===== config.mk =====
export PLATFORM = ihp-sg13g2
export DESIGN_NAME = instr_fetch_64
export DESIGN_NICKNAME = d
export VERILOG_FILES = /design/src/rtl/instr_fetch_64.sv
export SDC_FILE = /design/constraint.sdc
export NUM_CORES = 1
export LEC_CHECK = 0
export ABC_CLOCK_PERIOD_IN_PS = 1300
export BUFFER_PORTS_ARGS = -buffer_cell sg13g2_buf_4
export CORE_ASPECT_RATIO = 0.9
export CORE_MARGIN = 22
export CORE_UTILIZATION = 45
export CTS_CLUSTER_DIAMETER = 150
export DETAILED_ROUTE_END_ITERATION = 16
export GPL_TIMING_DRIVEN = 0
export PLACE_DENSITY = 0.74
export SLEW_MARGIN = 20
export SYNTH_ARGS = -nofsm -noshare
export SYNTH_HDL_FRONTEND = slang
export SYNTH_SLANG_ARGS = --single-unit

===== constraint.sdc =====
create_clock -name clk -period 1.3 [get_ports clk]
set_input_delay 0.325 -clock clk [delete_from_list [all_inputs] [get_ports clk]]
set_output_delay 0.325 -clock clk [all_outputs]
set_load 0.02 [all_outputs]

===== src/rtl/instr_fetch_64.sv =====
// Instruction fetch sequencer: owns the fetch PC, runs the memory read
// handshake and strobes each fetched word into the instruction register.
module instr_fetch_64 #(
    parameter logic [63:0] RESET_PC = 64'h0
) (
    input  logic        clk,
    input  logic        reset,
    input  logic        fetch_en,
    input  logic        redirect,
    input  logic [63:0] redirect_pc,
    output logic        mem_rd,
    output logic [63:0] mem_addr,
    input  logic        mem_ready,
    input  logic [31:0] mem_rdata,
    output logic [31:0] instruction,
    output logic        load_ir,
    output logic [63:0] pc,
    output logic        busy,
    output logic        misaligned
);
    // state   | meaning
    // IDLE    | waiting for fetch_en
    // REQ     | read outstanding, mem_rd high until mem_ready
    // DELIVER | load_ir strobe, instruction/pc valid
    typedef enum logic [1:0] {IDLE, REQ, DELIVER} state_t;

    state_t      state, state_nxt;
    logic [63:0] fetch_pc, fetch_pc_nxt;
    logic [63:0] pc_nxt, mem_addr_nxt;
    logic [31:0] instruction_nxt;
    logic        squash, squash_nxt;
    logic        redir_ok, redir_bad;

    assign redir_ok  = redirect && (redirect_pc[1:0] == 2'b00);
    assign redir_bad = redirect && (redirect_pc[1:0] != 2'b00);

    assign mem_rd  = (state == REQ);
    assign load_ir = (state == DELIVER);
    assign busy    = (state != IDLE);

    always_comb begin
        state_nxt       = state;
        fetch_pc_nxt    = fetch_pc;
        pc_nxt          = pc;
        mem_addr_nxt    = mem_addr;
        instruction_nxt = instruction;
        squash_nxt      = squash;
        case (state)
            IDLE: begin
                if (redir_ok)
                    fetch_pc_nxt = redirect_pc;
                if (fetch_en) begin
                    state_nxt    = REQ;
                    mem_addr_nxt = redir_ok ? redirect_pc : fetch_pc;
                end
            end
            REQ: begin
                if (redir_ok)
                    fetch_pc_nxt = redirect_pc;
                if (mem_ready) begin
                    // A redirect landing with the data squashes it just like an earlier one.
                    if (squash || redir_ok) begin
                        state_nxt  = IDLE;
                        squash_nxt = 1'b0;
                    end else begin
                        state_nxt       = DELIVER;
                        instruction_nxt = mem_rdata;
                        pc_nxt          = mem_addr;
                        fetch_pc_nxt    = mem_addr + 64'd4;
                    end
                end else if (redir_ok) begin
                    squash_nxt = 1'b1;
                end
            end
            DELIVER: begin
                state_nxt = IDLE;
                if (redir_ok)
                    fetch_pc_nxt = redirect_pc;
            end
            default: state_nxt = IDLE;
        endcase
    end

    always_ff @(posedge clk) begin
        if (reset) begin
            state       <= IDLE;
            fetch_pc    <= RESET_PC;
            pc          <= 64'h0;
            mem_addr    <= 64'h0;
            instruction <= 32'h0;
            squash      <= 1'b0;
            misaligned  <= 1'b0;
        end else begin
            state       <= state_nxt;
            fetch_pc    <= fetch_pc_nxt;
            pc          <= pc_nxt;
            mem_addr    <= mem_addr_nxt;
            instruction <= instruction_nxt;
            squash      <= squash_nxt;
            misaligned  <= redir_bad;
        end
    end
endmodule


==> results of run 1 <==
-- cells in the mapped netlist (4+ instances only) --
library cell | count | area share, %
sg13g2_nand4_1 | 13 | 0.66
sg13g2_a22oi_1 | 4 | 0.20
sg13g2_and3_1 | 5 | 0.30
sg13g2_xnor2_1 | 31 | 2.1
sg13g2_nand3_1 | 21 | 0.89
sg13g2_buf_8 | 6 | 0.66
sg13g2_dfrbpq_1 | 228 | 52
sg13g2_a21o_1 | 7 | 0.42
sg13g2_buf_1 | 93 | 3.2
sg13g2_a21oi_1 | 225 | 9.6
sg13g2_nor2b_1 | 6 | 0.26
sg13g2_and2_1 | 11 | 0.47
sg13g2_nor2_1 | 78 | 2.7
sg13g2_buf_2 | 34 | 1.4
sg13g2_inv_1 | 70 | 1.8
sg13g2_xor2_1 | 19 | 1.3
sg13g2_nand2_1 | 334 | 11
sg13g2_nor3_1 | 19 | 0.81
sg13g2_and4_1 | 9 | 0.61
sg13g2_nand2b_1 | 4 | 0.17
sg13g2_nor4_1 | 6 | 0.31
sg13g2_o21ai_1 | 76 | 3.2
sg13g2_a221oi_1 | 57 | 3.9
sg13g2_or2_1 | 6 | 0.26
sg13g2_buf_4 | 4 | 0.27
-- layer usage --
layer / routed length (µm) / track usage (%) / vias up
Metal1: - / - / 6071
Metal2: 35300 / 29.9 / 5735
Metal3: 28200 / 18.6 / 528
Metal4: 3760 / 1.03 / 4
Metal5: 12 / 0 / -
-- worst max-delay path: cells and delay by family (launching register included) --
family	cells	cell delay (ns)
xor gates and xnor gates	1	0.14
and+or+nand+nor	4	0.66
DFF	1	0.21
AOI/OAI and AO/OA	1	0.15
buffers and inverters	4	0.44
-- cells by family after synthesis --
| group | Yosys count | share of synthesized area, % |
|---|---|---|
| AO/OA/AOI/OAI | 369 | 17.3 |
| other | 1 | 0.0341 |
| AND/OR/NAND/NOR | 520 | 19.4 |
| buffers and inverters | 207 | 7.34 |
| flip-flops | 228 | 52.4 |
| multiplexers | 1 | 0.0852 |
| XOR/XNOR | 50 | 3.41 |
-- cell usage in the layout, fill, tap and decap left out, types with 8 or more instances in the layout --
master             n
sg13g2_dfrbpq_2   32
sg13g2_nand2_1   171
sg13g2_buf_8      54
sg13g2_nand2_2   163
sg13g2_o21ai_1    76
sg13g2_xnor2_1    31
sg13g2_nand3_1    21
sg13g2_and2_1      9
sg13g2_buf_4     286
sg13g2_a21oi_1   135
sg13g2_tiehi     228
sg13g2_buf_1     193
sg13g2_a21oi_2    90
sg13g2_nand4_1    13
sg13g2_nor2_1     75
sg13g2_xor2_1     19
sg13g2_buf_16     77
sg13g2_nor4_2      8
sg13g2_a221oi_1   57
sg13g2_inv_1      70
sg13g2_buf_2      44
sg13g2_dfrbpq_1  196
sg13g2_nor3_2     14
-- area by class of cell --
cell class	instances	area share, %
inverters	70	1.13
clock buffers	41	4.92
flip-flops and latches	228	33.2
clock inverters	1	0.0322
repair buffers	508	22.3
multi-input cells	940	29.1
tie cells	228	4.89
plain buffers	105	4.42
-- report_power, final --
group / internal, mW / switching, mW
Clock: 4.09 / 2.22
Combinational: 0.919 / 1.05
Sequential: 9.91 / 0.169
-- stage by stage --
stage	cell area (µm²)	TNS [ns]	power [mW]	utilization, %
final	33800	-15.87	18.3	72.4
after global placement	27000	-84.46	11.5	57.9
after CTS	31800	-15.19	18.1	68.0
after global routing	33800	-24.81	18.8	72.4
after floorplan	23200	-1.92	10.9	-
after detailed placement	27700	-163.24	11.6	59.4
-- worst max-delay path by stage --
stage	start	to	slack, ns	cells past startpoint
3_3_place_gp	redirect_pc[1]	fetch_pc[56]	-0.54	9
6_report	mem_addr[21]	fetch_pc[42]	-0.46	10
2_1_floorplan	mem_addr[2]	fetch_pc[42]	-0.17	9
4_1_cts	mem_addr[30]	fetch_pc[63]	-0.37	10
5_1_grt	mem_addr[41]	fetch_pc[60]	-0.56	11
3_5_place_dp	mem_ready	instruction[30]	-1.05	13
-- registers in the layout (all words and copies together), names as in the netlist --
register,flops
fetch_pc,64
instruction,32
mem_addr,64
misaligned,1
pc,64
squash,1
state,2
-- repair_timing --
action / in CTS / in global routing
setup endpoints to repair: 225 / 208
hold endpoints to repair: 0 / 0
setup buffers: 79 / 76
hold buffers: 0 / 0
pin swaps: 102 / 123
resized for setup: 328 / 269
==> results.md, run 1 <==
Power:
- The worst IR drop on VDD is 12.8 mV.
- Dividing total power by cell area gives a power density of approximately 540 nW/µm².
- The cell leakage power is 1120 nW.

Clock network:
- The post-CTS clock slew at the launch and capture registers of the worst setup and hold paths is 0.03 ns.
- The TritonCTS buffer count is 38.
- Counting along the longest clock path gives a buffer depth of 3.
- The clock latency on the worst-skew pair is 0.30 ns.
- TritonCTS built the clock tree.
- The depth of the CTS H-tree is 3.
- CTS placed an instance of sg13g2_buf_8 at the clock tree root.
- Clock tree synthesis found a total of 228 sinks.

Synthesis:
- The synthesized netlist occupies a cell area of 21300 µm².
- For this run, the number of Yosys warnings is 1.
- The share of the yosys chip area belonging to registers is 52.4%.
- The average cell area after synthesis is 15.5 µm².
- The count of cell types in the netlist is 33.
- Among all flip-flop cells after synthesis, the most frequent one is sg13g2_dfrbpq_1.
- The synthesized flop and latch total is 228.
- The number of instances in the synthesized netlist is between 1000 and 1500.

STA:
- The number of hold violations in the final report came to 0.
- The final worst setup slack is -0.457 ns.
- The post-route minimum period is 1.76 ns.
- The final worst-path cycle share is 135%.
- Setup repair after global routing could not meet its margin everywhere.
- The max-slew headroom at the worst pin is 88.5%.
- Static timing analysis puts the maximum clock frequency at roughly 0.57 GHz.
- The max-fanout violation count is 0.
- For the pin with the worst max-slew slack, the measured transition is 0.288 ns.
- Across the routed clock network, the largest skew measured is 0.00839 ns.
- On the final layout, the worst hold slack is 0.196 ns.
- The count of endpoints failing setup in the final report is 102.
- The number of slew-limit violations in the final report came to 0.

Place:
- Once placement completed, the tool counted placed cells totaling 1964.
- The final weighted congestion of routability-driven global placement is 0.541.
- The detailed placement HPWL is 48800 µm.
- Input and output buffers added on the ports amount to 263.
- The worst-case setup slack after placement is -1.05 ns.

Layout:
- After the flow finishes, the layout carries non-filler instances totaling around 2100.
- The number of inserted filler cells in the final layout is 2050.
- The number of diodes added for antenna fixing is 0.
- The layout-stage area growth over the synthesis result is 58.8%.
- Summing all flip-flop and latch instances after layout gives 11200 µm².
- In the final layout, the share of cells above drive strength 1 is 36.9%.
- The final net count is about 2200.
- The area of combinational cells with multiple inputs is 9840 µm².

Detailed routing:
- The via total after detailed routing is 12338.
- The first TritonRoute pass finished after 4 iterations.
- The number of DRC markers after the initial detailed-route iteration is 692.
- After detailed routing, the average wire length per cell comes to about 32 µm.
- The number of nets with antenna violations after routing is 0.
- Using the TritonRoute via totals, the vias-per-cell ratio works out to 5.82.
- The residual DRC count is 0.
- The total detailed-routing wirelength is 67200 µm.

Outcome:
- The final reports fail on setup timing.
- The run finished, with violations left.

Critical path:
- The worst register-to-register path begins at mem_addr[21].
- The worst reg-to-reg setup slack is -0.46 ns.
- The delay of the slowest cell on the worst path is 0.21 ns.
- The capture instance of the worst register-to-register path is fetch_pc[42].
- Walking the worst path, the cells encountered are nand3_1 > buf_1 > or4_1 > buf_8 > nor4_2 > buf_4 > buf_8 > nand4_1 > xor2_1 > a221oi_1.
- The worst register-to-register path has a depth of 10.
- The element type at the critical path end is a register.
- The startpoint kind of the worst setup timing path is a register.
- The maximum net fanout on the critical path is 6.
- The cell that appears most often on the critical path is sg13g2_buf_8.
- On the critical path, the stage with the largest delay is an instance of sg13g2_dfrbpq_2.
- The required time at the worst-slack endpoint is 1.44 ns.
- For the worst setup path, the data arrival time is 1.90 ns.
- The critical path is of the reg2reg type.

Die:
- The floorplan step set the die height to ~250 µm.
- The floorplan has 54 rows.
- In this run the standard cell core region covers 46700 µm².
- The die is 273 µm wide.
- Once the floorplan was initialized, standard cells occupied 45.6% of the core.
- The number of tapcells is 0.
- 265 I/O pins were placed.
- The die covers 68500 µm².

Hold path:
- The path class of the tightest hold or removal check is in2reg.
- The worst hold path begins at mem_rdata[24].
- The worst hold path terminates at instruction[24].
- The cell depth of the worst hold path is 3.

Global routing:
- The initial antenna violation count is 0.
- The first-pass GRT wire length is around 94000 µm.
- Entering global routing, the biggest net connects 9 pins.
- The number of global-route vias before repair is 12238.
- Global routing used 12.1% of the available tracks across all layers.
- The overflow left after global routing is 0.

Flow run:
- The count of maximum capacitance violations is 0.
No activity file was read; power rests on OpenSTA's default activity.
==> run 2, diff against run 1 <==
--- a/constraint.sdc
+++ b/constraint.sdc
@@ -3,2 +3,2 @@
 set_output_delay 0.325 -clock clk [all_outputs]
-set_load 0.02 [all_outputs]
+set_load 0.005 [all_outputs]
==> results.md, run 2 (synthesized netlist as in run 1, its figures left out) <==
Layout:
- The post-route netlist has 24.2% of its cells at a drive strength greater than 1.
- The multi-input combinational cells in the finished layout cover a total of about 9000 µm².
- Across the whole layout, storage elements account for 11200 µm².
- The number of inserted filler cells in the final layout is 2327.
- The final net count is between 2000 and 2500.
- The largest registers in the layout are fetch_pc: 64 flops, mem_addr: 64 flops, pc: 64 flops.
- The layout-stage area growth over the synthesis result is 45.3%.
- The most frequent standard cell in the layout excluding fill and tap cells is sg13g2_nand2_1.
- The number of diodes added for antenna fixing is 0.
- The core utilization of the finished layout is 66.3%.
- The top cell types in the final layout, fill and taps aside, are sg13g2_nand2_1, sg13g2_buf_4, sg13g2_tiehi.

Die:
- The die span in x is 273 µm.
- The floorplan has 54 rows.
- The core area is 46700 µm².
- From bottom edge to top edge, the die measures 250 µm.
- 265 I/O pins were placed.
- For this configuration, the core starts out at a cell density of 45.6%.
- The flow inserted 0 tap cells.
- The total die area is between 60000 and 70000 µm².

Global routing:
- The number of global-route vias before repair is 11808.
- The total routing resource utilization after global routing is 11.7%.
- The first global-routing pass estimated 90900 µm of wire.
- Entering global routing, the biggest net connects 9 pins.
- The overflow left after global routing is 0.
- The initial antenna violation count is 0.

Detailed routing:
- The detailed router used layers up to and including Metal5.
- The Metal3 wire length is 28300 µm.
- The number of DRC markers after the initial detailed-route iteration is 645.
- The final layout contains routed wiring with a total length of about 63000 µm.
- After detailed routing, the Metal4 layer carries 2580 µm of wire.
- The first TritonRoute pass finished after 5 iterations.
- The detail-routed net length per standard cell is 30.4 µm.
- The number of vias per cell after detailed routing is 5.77.
- For this block, the via count after detailed routing is 11919.
- The Metal2 routed wirelength after detailed routing is 31800 µm.
- The number of nets with antenna violations after routing is 0.
- The residual DRC count is 0.

Critical path:
- The startpoint kind of the worst setup timing path is a register.
- Along the worst path, the maximum fanout reaches 6.
- The worst setup path is of the reg2reg kind.
- The element type at the critical path end is a register.
- The required time at the worst-slack endpoint is approximately 1.4 ns.
- The endpoint arrival time on the critical path is 1.90 ns.

Clock network:
- The depth of the CTS H-tree is 3.
- Buffers inserted during clock tree synthesis total 38.
- The maximum buffer depth of the clock tree is 3.
- TritonCTS built the clock tree.
- The clock latency on the worst-skew pair is approximately 0.3 ns.
- The number of hold buffers added after CTS was 0.
- The cell at the root of the clock tree is sg13g2_buf_8.
- The total number of clock tree sinks is between 200 and 250.
- Clock-pin slew was measured on the worst setup and hold paths at 0.03 ns.

STA:
- The number of slew-limit violations in the final report is 0.
- The final worst-path cycle share is 135%.
- The maximum clock frequency is about 0.57 GHz.
- The worst-case hold slack is 0.198 ns.
- The number of hold violations in the final report came to 0.
- At the pin with the least slew margin, the transition time is between 0.3 and 0.4 ns.
- After layout, the minimum clock period comes to roughly 1.8 ns.
- The worst pin sits at a relative slew slack of 87.8%.
- The final worst setup slack is -0.458 ns.
- The clock arrives with approximately 0.0084 ns of skew.
- Setup repair after global routing could not meet its margin everywhere.
- The max-fanout violation count is 0.
- Summed over all failing endpoints, the final setup total negative slack is -15.00 ns.
- The count of endpoints failing setup in the final report is 56.

Power:
- The completed layout was analyzed and its total power is 18.0 mW.
- For this design the ratio of total power to cell area is 580 nW/µm².
- The worst IR drop on VDD is 15.3 mV.
- The cell leakage power is 1210 nW.

Outcome:
- The final reports fail on setup timing.
- The flow ran to the end, but the final reports show violations.

Hold path:
- In this run the worst hold path is classified as in2reg.

Place:
- Detailed placement finished with a half-perimeter wire length of 48600 µm.
- The number of buffers inserted by port buffering is roughly 260.
- At the end of routability-driven placement, the weighted congestion stood at 0.544.
- Timing analysis after detailed placement gives a worst setup slack of -1.10 ns.

Flow run:
- The count of maximum capacitance violations is 0.
-- run 2: where the power goes --
part           switching [mW]  internal [mW]
clock network            2.23           4.09
logic                   0.858          0.741
registers               0.156           9.90
-- run 2: area by class of cell --
class / count / share of cell area, %
clock inverter: 1 / 0.0352
sequential: 228 / 36.2
clock buffer: 41 / 5.37
tie: 228 / 5.34
buffer: 122 / 4.51
inverter: 70 / 1.23
multi-input combinational: 940 / 28.4
timing repair buffer: 435 / 18.9
-- run 2: worst max-delay path, cell delays in order, from the launching register on --
cell and delay, ns:
sg13g2_dfrbpq_2 0.19, sg13g2_and4_2 0.22, sg13g2_buf_8 0.09, sg13g2_buf_16 0.06, sg13g2_nand4_1 0.09, sg13g2_buf_4 0.12
sg13g2_nor4_2 0.23, sg13g2_buf_4 0.18, sg13g2_buf_1 0.08, sg13g2_nand3_1 0.08, sg13g2_xor2_1 0.11, sg13g2_a221oi_1 0.15
-- run 2: per-layer routing --
metal / GRT usage [%] / up-vias
Metal1: - / 5945
Metal3: 19.2 / 383
Metal5: 0 / -
Metal2: 28.0 / 5587
Metal4: 0.446 / 4
-- run 2: through the flow --
step | instances | instance area, µm²
2_1_floorplan | 1603 | 23100
3_3_place_gp | 1866 | 26900
3_5_place_dp | 1964 | 27600
4_1_cts | 2055 | 30600
5_1_grt | 2065 | 31000
6_report | 2065 | 31000
-- run 2: timing repair --
item | CTS | global route
gates resized for setup | 186 | 63
endpoints found under the hold margin | 0 | 0
pin swaps | 35 | 34
setup buffers | 62 | 18
gates cloned | 0 | 0
endpoints found under the setup margin | 227 | 205
-- run 2: path summary, 6_finish.rpt --
| path | from | endpoint | slack, ns | cells after the start |
|---|---|---|---|---|
| worst max-delay path | mem_addr[2] | fetch_pc[41] | -0.46 | 11 |
| worst max register to register | mem_addr[2] | fetch_pc[41] | -0.46 | 11 |
| worst min-delay path | mem_rdata[5] | instruction[5] | 0.20 | 3 |
| worst min register to register | squash | squash | 0.29 | 2 |
==> run 3, diff against run 2 <==
ABC_AREA = 1   (was unset)
CORE_UTILIZATION = 40   (was 45)
PLACE_DENSITY = 0.68   (was 0.74)
==> results.md, run 3 <==
Detailed routing:
- The number of nets with antenna violations after routing is 0.
- Dividing the detail-routed wire length by the instance count gives 34.2 µm.
- The via total after detailed routing is 12328.
- The first detailed-routing pass ran for 5 iterations.
- The number of DRC markers after the initial detailed-route iteration is between 800 and 900.
- The total detailed-routing wirelength is around 72000 µm.
- Dividing the detail-routed via count by the number of cells gives 5.85.
- The residual DRC count is 0.

Synthesis:
- Synthesis inferred approximately 230 register bits.
- In the synthesized netlist, the number of instances is 1401.
- The area share of the largest cell type after synthesis is between 50% and 60%.
- The biggest area contributor in the post-synthesis netlist is sg13g2_dfrbpq_1.
- Sequential cells were found to cover between 50 and 60% of the synthesized design area.
- The count of cell types in the netlist is 31.
- The predominant post-synthesis flop cell is sg13g2_dfrbpq_1.
- The mapped cell area is 21100 µm².
- The average cell area after synthesis is 15.1 µm².
- The leading cell type by number of instances after synthesis is sg13g2_o21ai_1.
- The count of warnings emitted by yosys is 1.
- Sorting the synthesized cells by area gives the leading types as sg13g2_dfrbpq_1, sg13g2_o21ai_1, sg13g2_a21oi_1.
- The commonest cells after synthesis are sg13g2_o21ai_1, sg13g2_dfrbpq_1, sg13g2_a21oi_1, sg13g2_inv_1, sg13g2_nor2_1.

Layout:
- Cells with a size suffix above 1 make up 26.7% of the layout.
- Leaving out fill and tap cells, the most frequent cells in the layout are sg13g2_buf_4, sg13g2_o21ai_1, sg13g2_tiehi.
- Once layout is complete, the utilization of the core stands at ~62%.
- Once layout is done, the placed cells without fillers occupy between 30000 and 40000 µm².
- After the last flow step, the layout net total stands at 2206.
- The most frequent standard cell in the layout excluding fill and tap cells is sg13g2_buf_4.
- Compared with the post-synthesis result, the final layout area differs by 53.1%.
- In the final layout, the registers with the most flip-flops are fetch_pc: 64 flops, mem_addr: 64 flops, pc: 64 flops.
- 0 antenna diodes ended up in the layout.

STA:
- Setup repair after global routing could not meet its margin everywhere.
- The number of hold violations in the final report is 0.
- The post-route minimum period is 2.37 ns.
- The count of endpoints failing setup in the final report is 168.
- Static timing analysis puts the maximum clock frequency at ~0.42 GHz.
- In the finished design, the share of the clock period the worst path needs comes to 182%.
- For the pin with the worst max-slew slack, the measured transition is around 0.42 ns.
- The max-fanout violation count is 0.
- The final worst setup slack is -1.07 ns.
- The max-slew headroom at the worst pin is 83.2%.
- The final clock skew is 0.0109 ns.
- The number of slew-limit violations in the final report was 0.

Critical path:
- The worst register-to-register path has a depth of 19.
- In this run the worst path has a maximum fanout of 4.
- The startpoint kind of the worst setup timing path is a register.
- The worst setup path is captured at a register.
- The critical path is of the reg2reg type.
- The worst register-to-register path ends at fetch_pc[58].
- For the worst setup path, the data required time is 1.46 ns.
- The startpoint of the lowest-slack register-to-register path is mem_addr[3].
- For the worst setup path, the data arrival time is 2.53 ns.
- The worst reg-to-reg setup slack is -1.07 ns.

Die:
- The number of placement rows is 57.
- The core region is between 50000 and 60000 µm².
- The number of tapcells is 0.
- The initial core utilization is 40.6%.
- The total die area is ~75000 µm².
- Pin placement for this block handled 265 I/O pins.
- The floorplan step set the die width to ~290 µm.
- From bottom edge to top edge, the die measures about 260 µm.

Global routing:
- Global routing used 12.0% of the available tracks.
- The number of global-route vias before repair is 12085.
- The first global-routing pass estimated 99200 µm of wire.
- The initial antenna violation count came to 0.
- The overflow left after global routing is 0.
- Entering global routing, the biggest net connects 9 pins.

Place:
- After legalization and detailed placement, the total HPWL measured 56100 µm.
- After detailed placement, the total cell area comes to 27400 µm².
- Routability-driven placement finished with a final weighted congestion of ~0.55.
- Port buffering added 264 buffers.

Clock network:
- No sink is reached through more buffers than the 3 on the longest clock path.
- The TritonCTS buffer count is 38.
- The depth of the CTS H-tree is 3.
- The clock latency on the worst-skew pair is ~0.3 ns.
- CTS placed an instance of sg13g2_buf_8 at the clock tree root.
- The total number of clock tree sinks is 228.
- The post-CTS clock slew at the launch and capture registers of the worst setup and hold paths is roughly 0.030 ns.
- The CTS tree is built.

Hold path:
- The path category of the worst min-delay check is in2reg.
- The hold path startpoint is redirect.
- Counting instances, the worst hold path has a depth of 3.
- The capture endpoint of the worst hold path is misaligned.

Outcome:
- The checks that failed: setup timing.
- The run finished, with violations left.

Flow run:
- The count of maximum capacitance violations is 0.

Power:
- Summed over all cells, the static leakage comes to 1520 nW.
- The worst IR drop on VDD is 9.38 mV.
- The power per unit of standard cell area is 590 nW/µm².
- The overall power is 19.1 mW.
[run 3: how the worst max path moves through the flow]
stage                            from           end  slack [ns]  depth (start not counted)
after floorplan           mem_addr[3]  fetch_pc[63]       -0.89                         17
after global placement    mem_addr[3]  fetch_pc[58]       -1.58                         16
after detailed placement  mem_addr[3]  fetch_pc[58]       -1.62                         16
after CTS                 mem_addr[2]  fetch_pc[61]       -1.07                         21
after global routing      mem_addr[3]  fetch_pc[57]       -1.21                         20
final                     mem_addr[3]  fetch_pc[58]       -1.07                         19
[run 3: power breakdown]
group | internal (mW) | switching (mW) | total [mW]
sequential | 10.1 | 0.245 | 10.3
clock | 4.09 | 2.27 | 6.36
combinational | 1.19 | 1.22 | 2.41
total | 15.4 | 3.73 | 19.1
[run 3: layer usage]
layer / vias to the layer above / wire length (µm) / track usage (%)
Metal1: 6081 / - / -
Metal2: 5687 / 34900 / 28.0
Metal3: 547 / 33000 / 20.3
Metal4: 13 / 3950 / 0.638
Metal5: - / 120 / 0
[run 3: stage by stage]
| step | TNS, ns | hold WS (ns) | cells | setup slack [ns] |
|---|---|---|---|---|
| 5_1_grt | -61.97 | 0.157 | 2107 | -1.21 |
| 3_3_place_gp | -139.01 | 0.274 | 1892 | -1.58 |
| 4_1_cts | -56.42 | 0.163 | 2082 | -1.07 |
| 2_1_floorplan | -25.76 | 0.262 | 1628 | -0.887 |
| 3_5_place_dp | -223.19 | 0.280 | 1994 | -1.62 |
| 6_report | -45.35 | 0.182 | 2107 | -1.07 |
[run 3: layout make-up]
type | count | area, µm²
Buffer | 103 | 1550
Clock buffer | 41 | 1660
Clock inverter | 1 | 10.9
Fill cell | 2626 | 19800
Inverter | 157 | 914
Multi-Input combinational cell | 910 | 8630
Sequential cell | 228 | 11200
Tie cell | 228 | 1650
Timing Repair Buffer | 439 | 6760
[run 3: logic make-up after synthesis]
| logic type | share of synthesized area (%) |
|---|---|
| buffers and inverters | 8.15 |
| flip-flops | 52.8 |
| XOR/XNOR | 1.30 |
| other | 0.0343 |
| AND/OR/NAND/NOR | 15.4 |
| AO/OA/AOI/OAI | 22.2 |
[run 3: repair_timing]
action / CTS / global route
hold endpoints to repair: 0 / 0
endpoints found under the setup margin: 226 / 220
gates resized for setup: 187 / 227
pin swaps: 19 / 58
hold buffers: 0 / 0
setup buffers: 46 / 38
[run 3: worst max-delay path, stage by stage, from the launching register on]
cell and delay, ns:
sg13g2_dfrbpq_2 0.19, sg13g2_nand2_2 0.07, sg13g2_nor3_2 0.11, sg13g2_nand4_1 0.11
sg13g2_buf_2 0.11, sg13g2_nor3_2 0.12, sg13g2_nand4_1 0.14, sg13g2_buf_4 0.12
sg13g2_nor3_2 0.09, sg13g2_buf_8 0.11, sg13g2_nand2_2 0.05, sg13g2_nor2b_2 0.08
sg13g2_nand4_1 0.19, sg13g2_nor2_2 0.19, sg13g2_nand4_1 0.12, sg13g2_buf_2 0.13
sg13g2_xnor2_1 0.12, sg13g2_nand2_2 0.09, sg13g2_nand2_2 0.05, sg13g2_a21oi_2 0.05
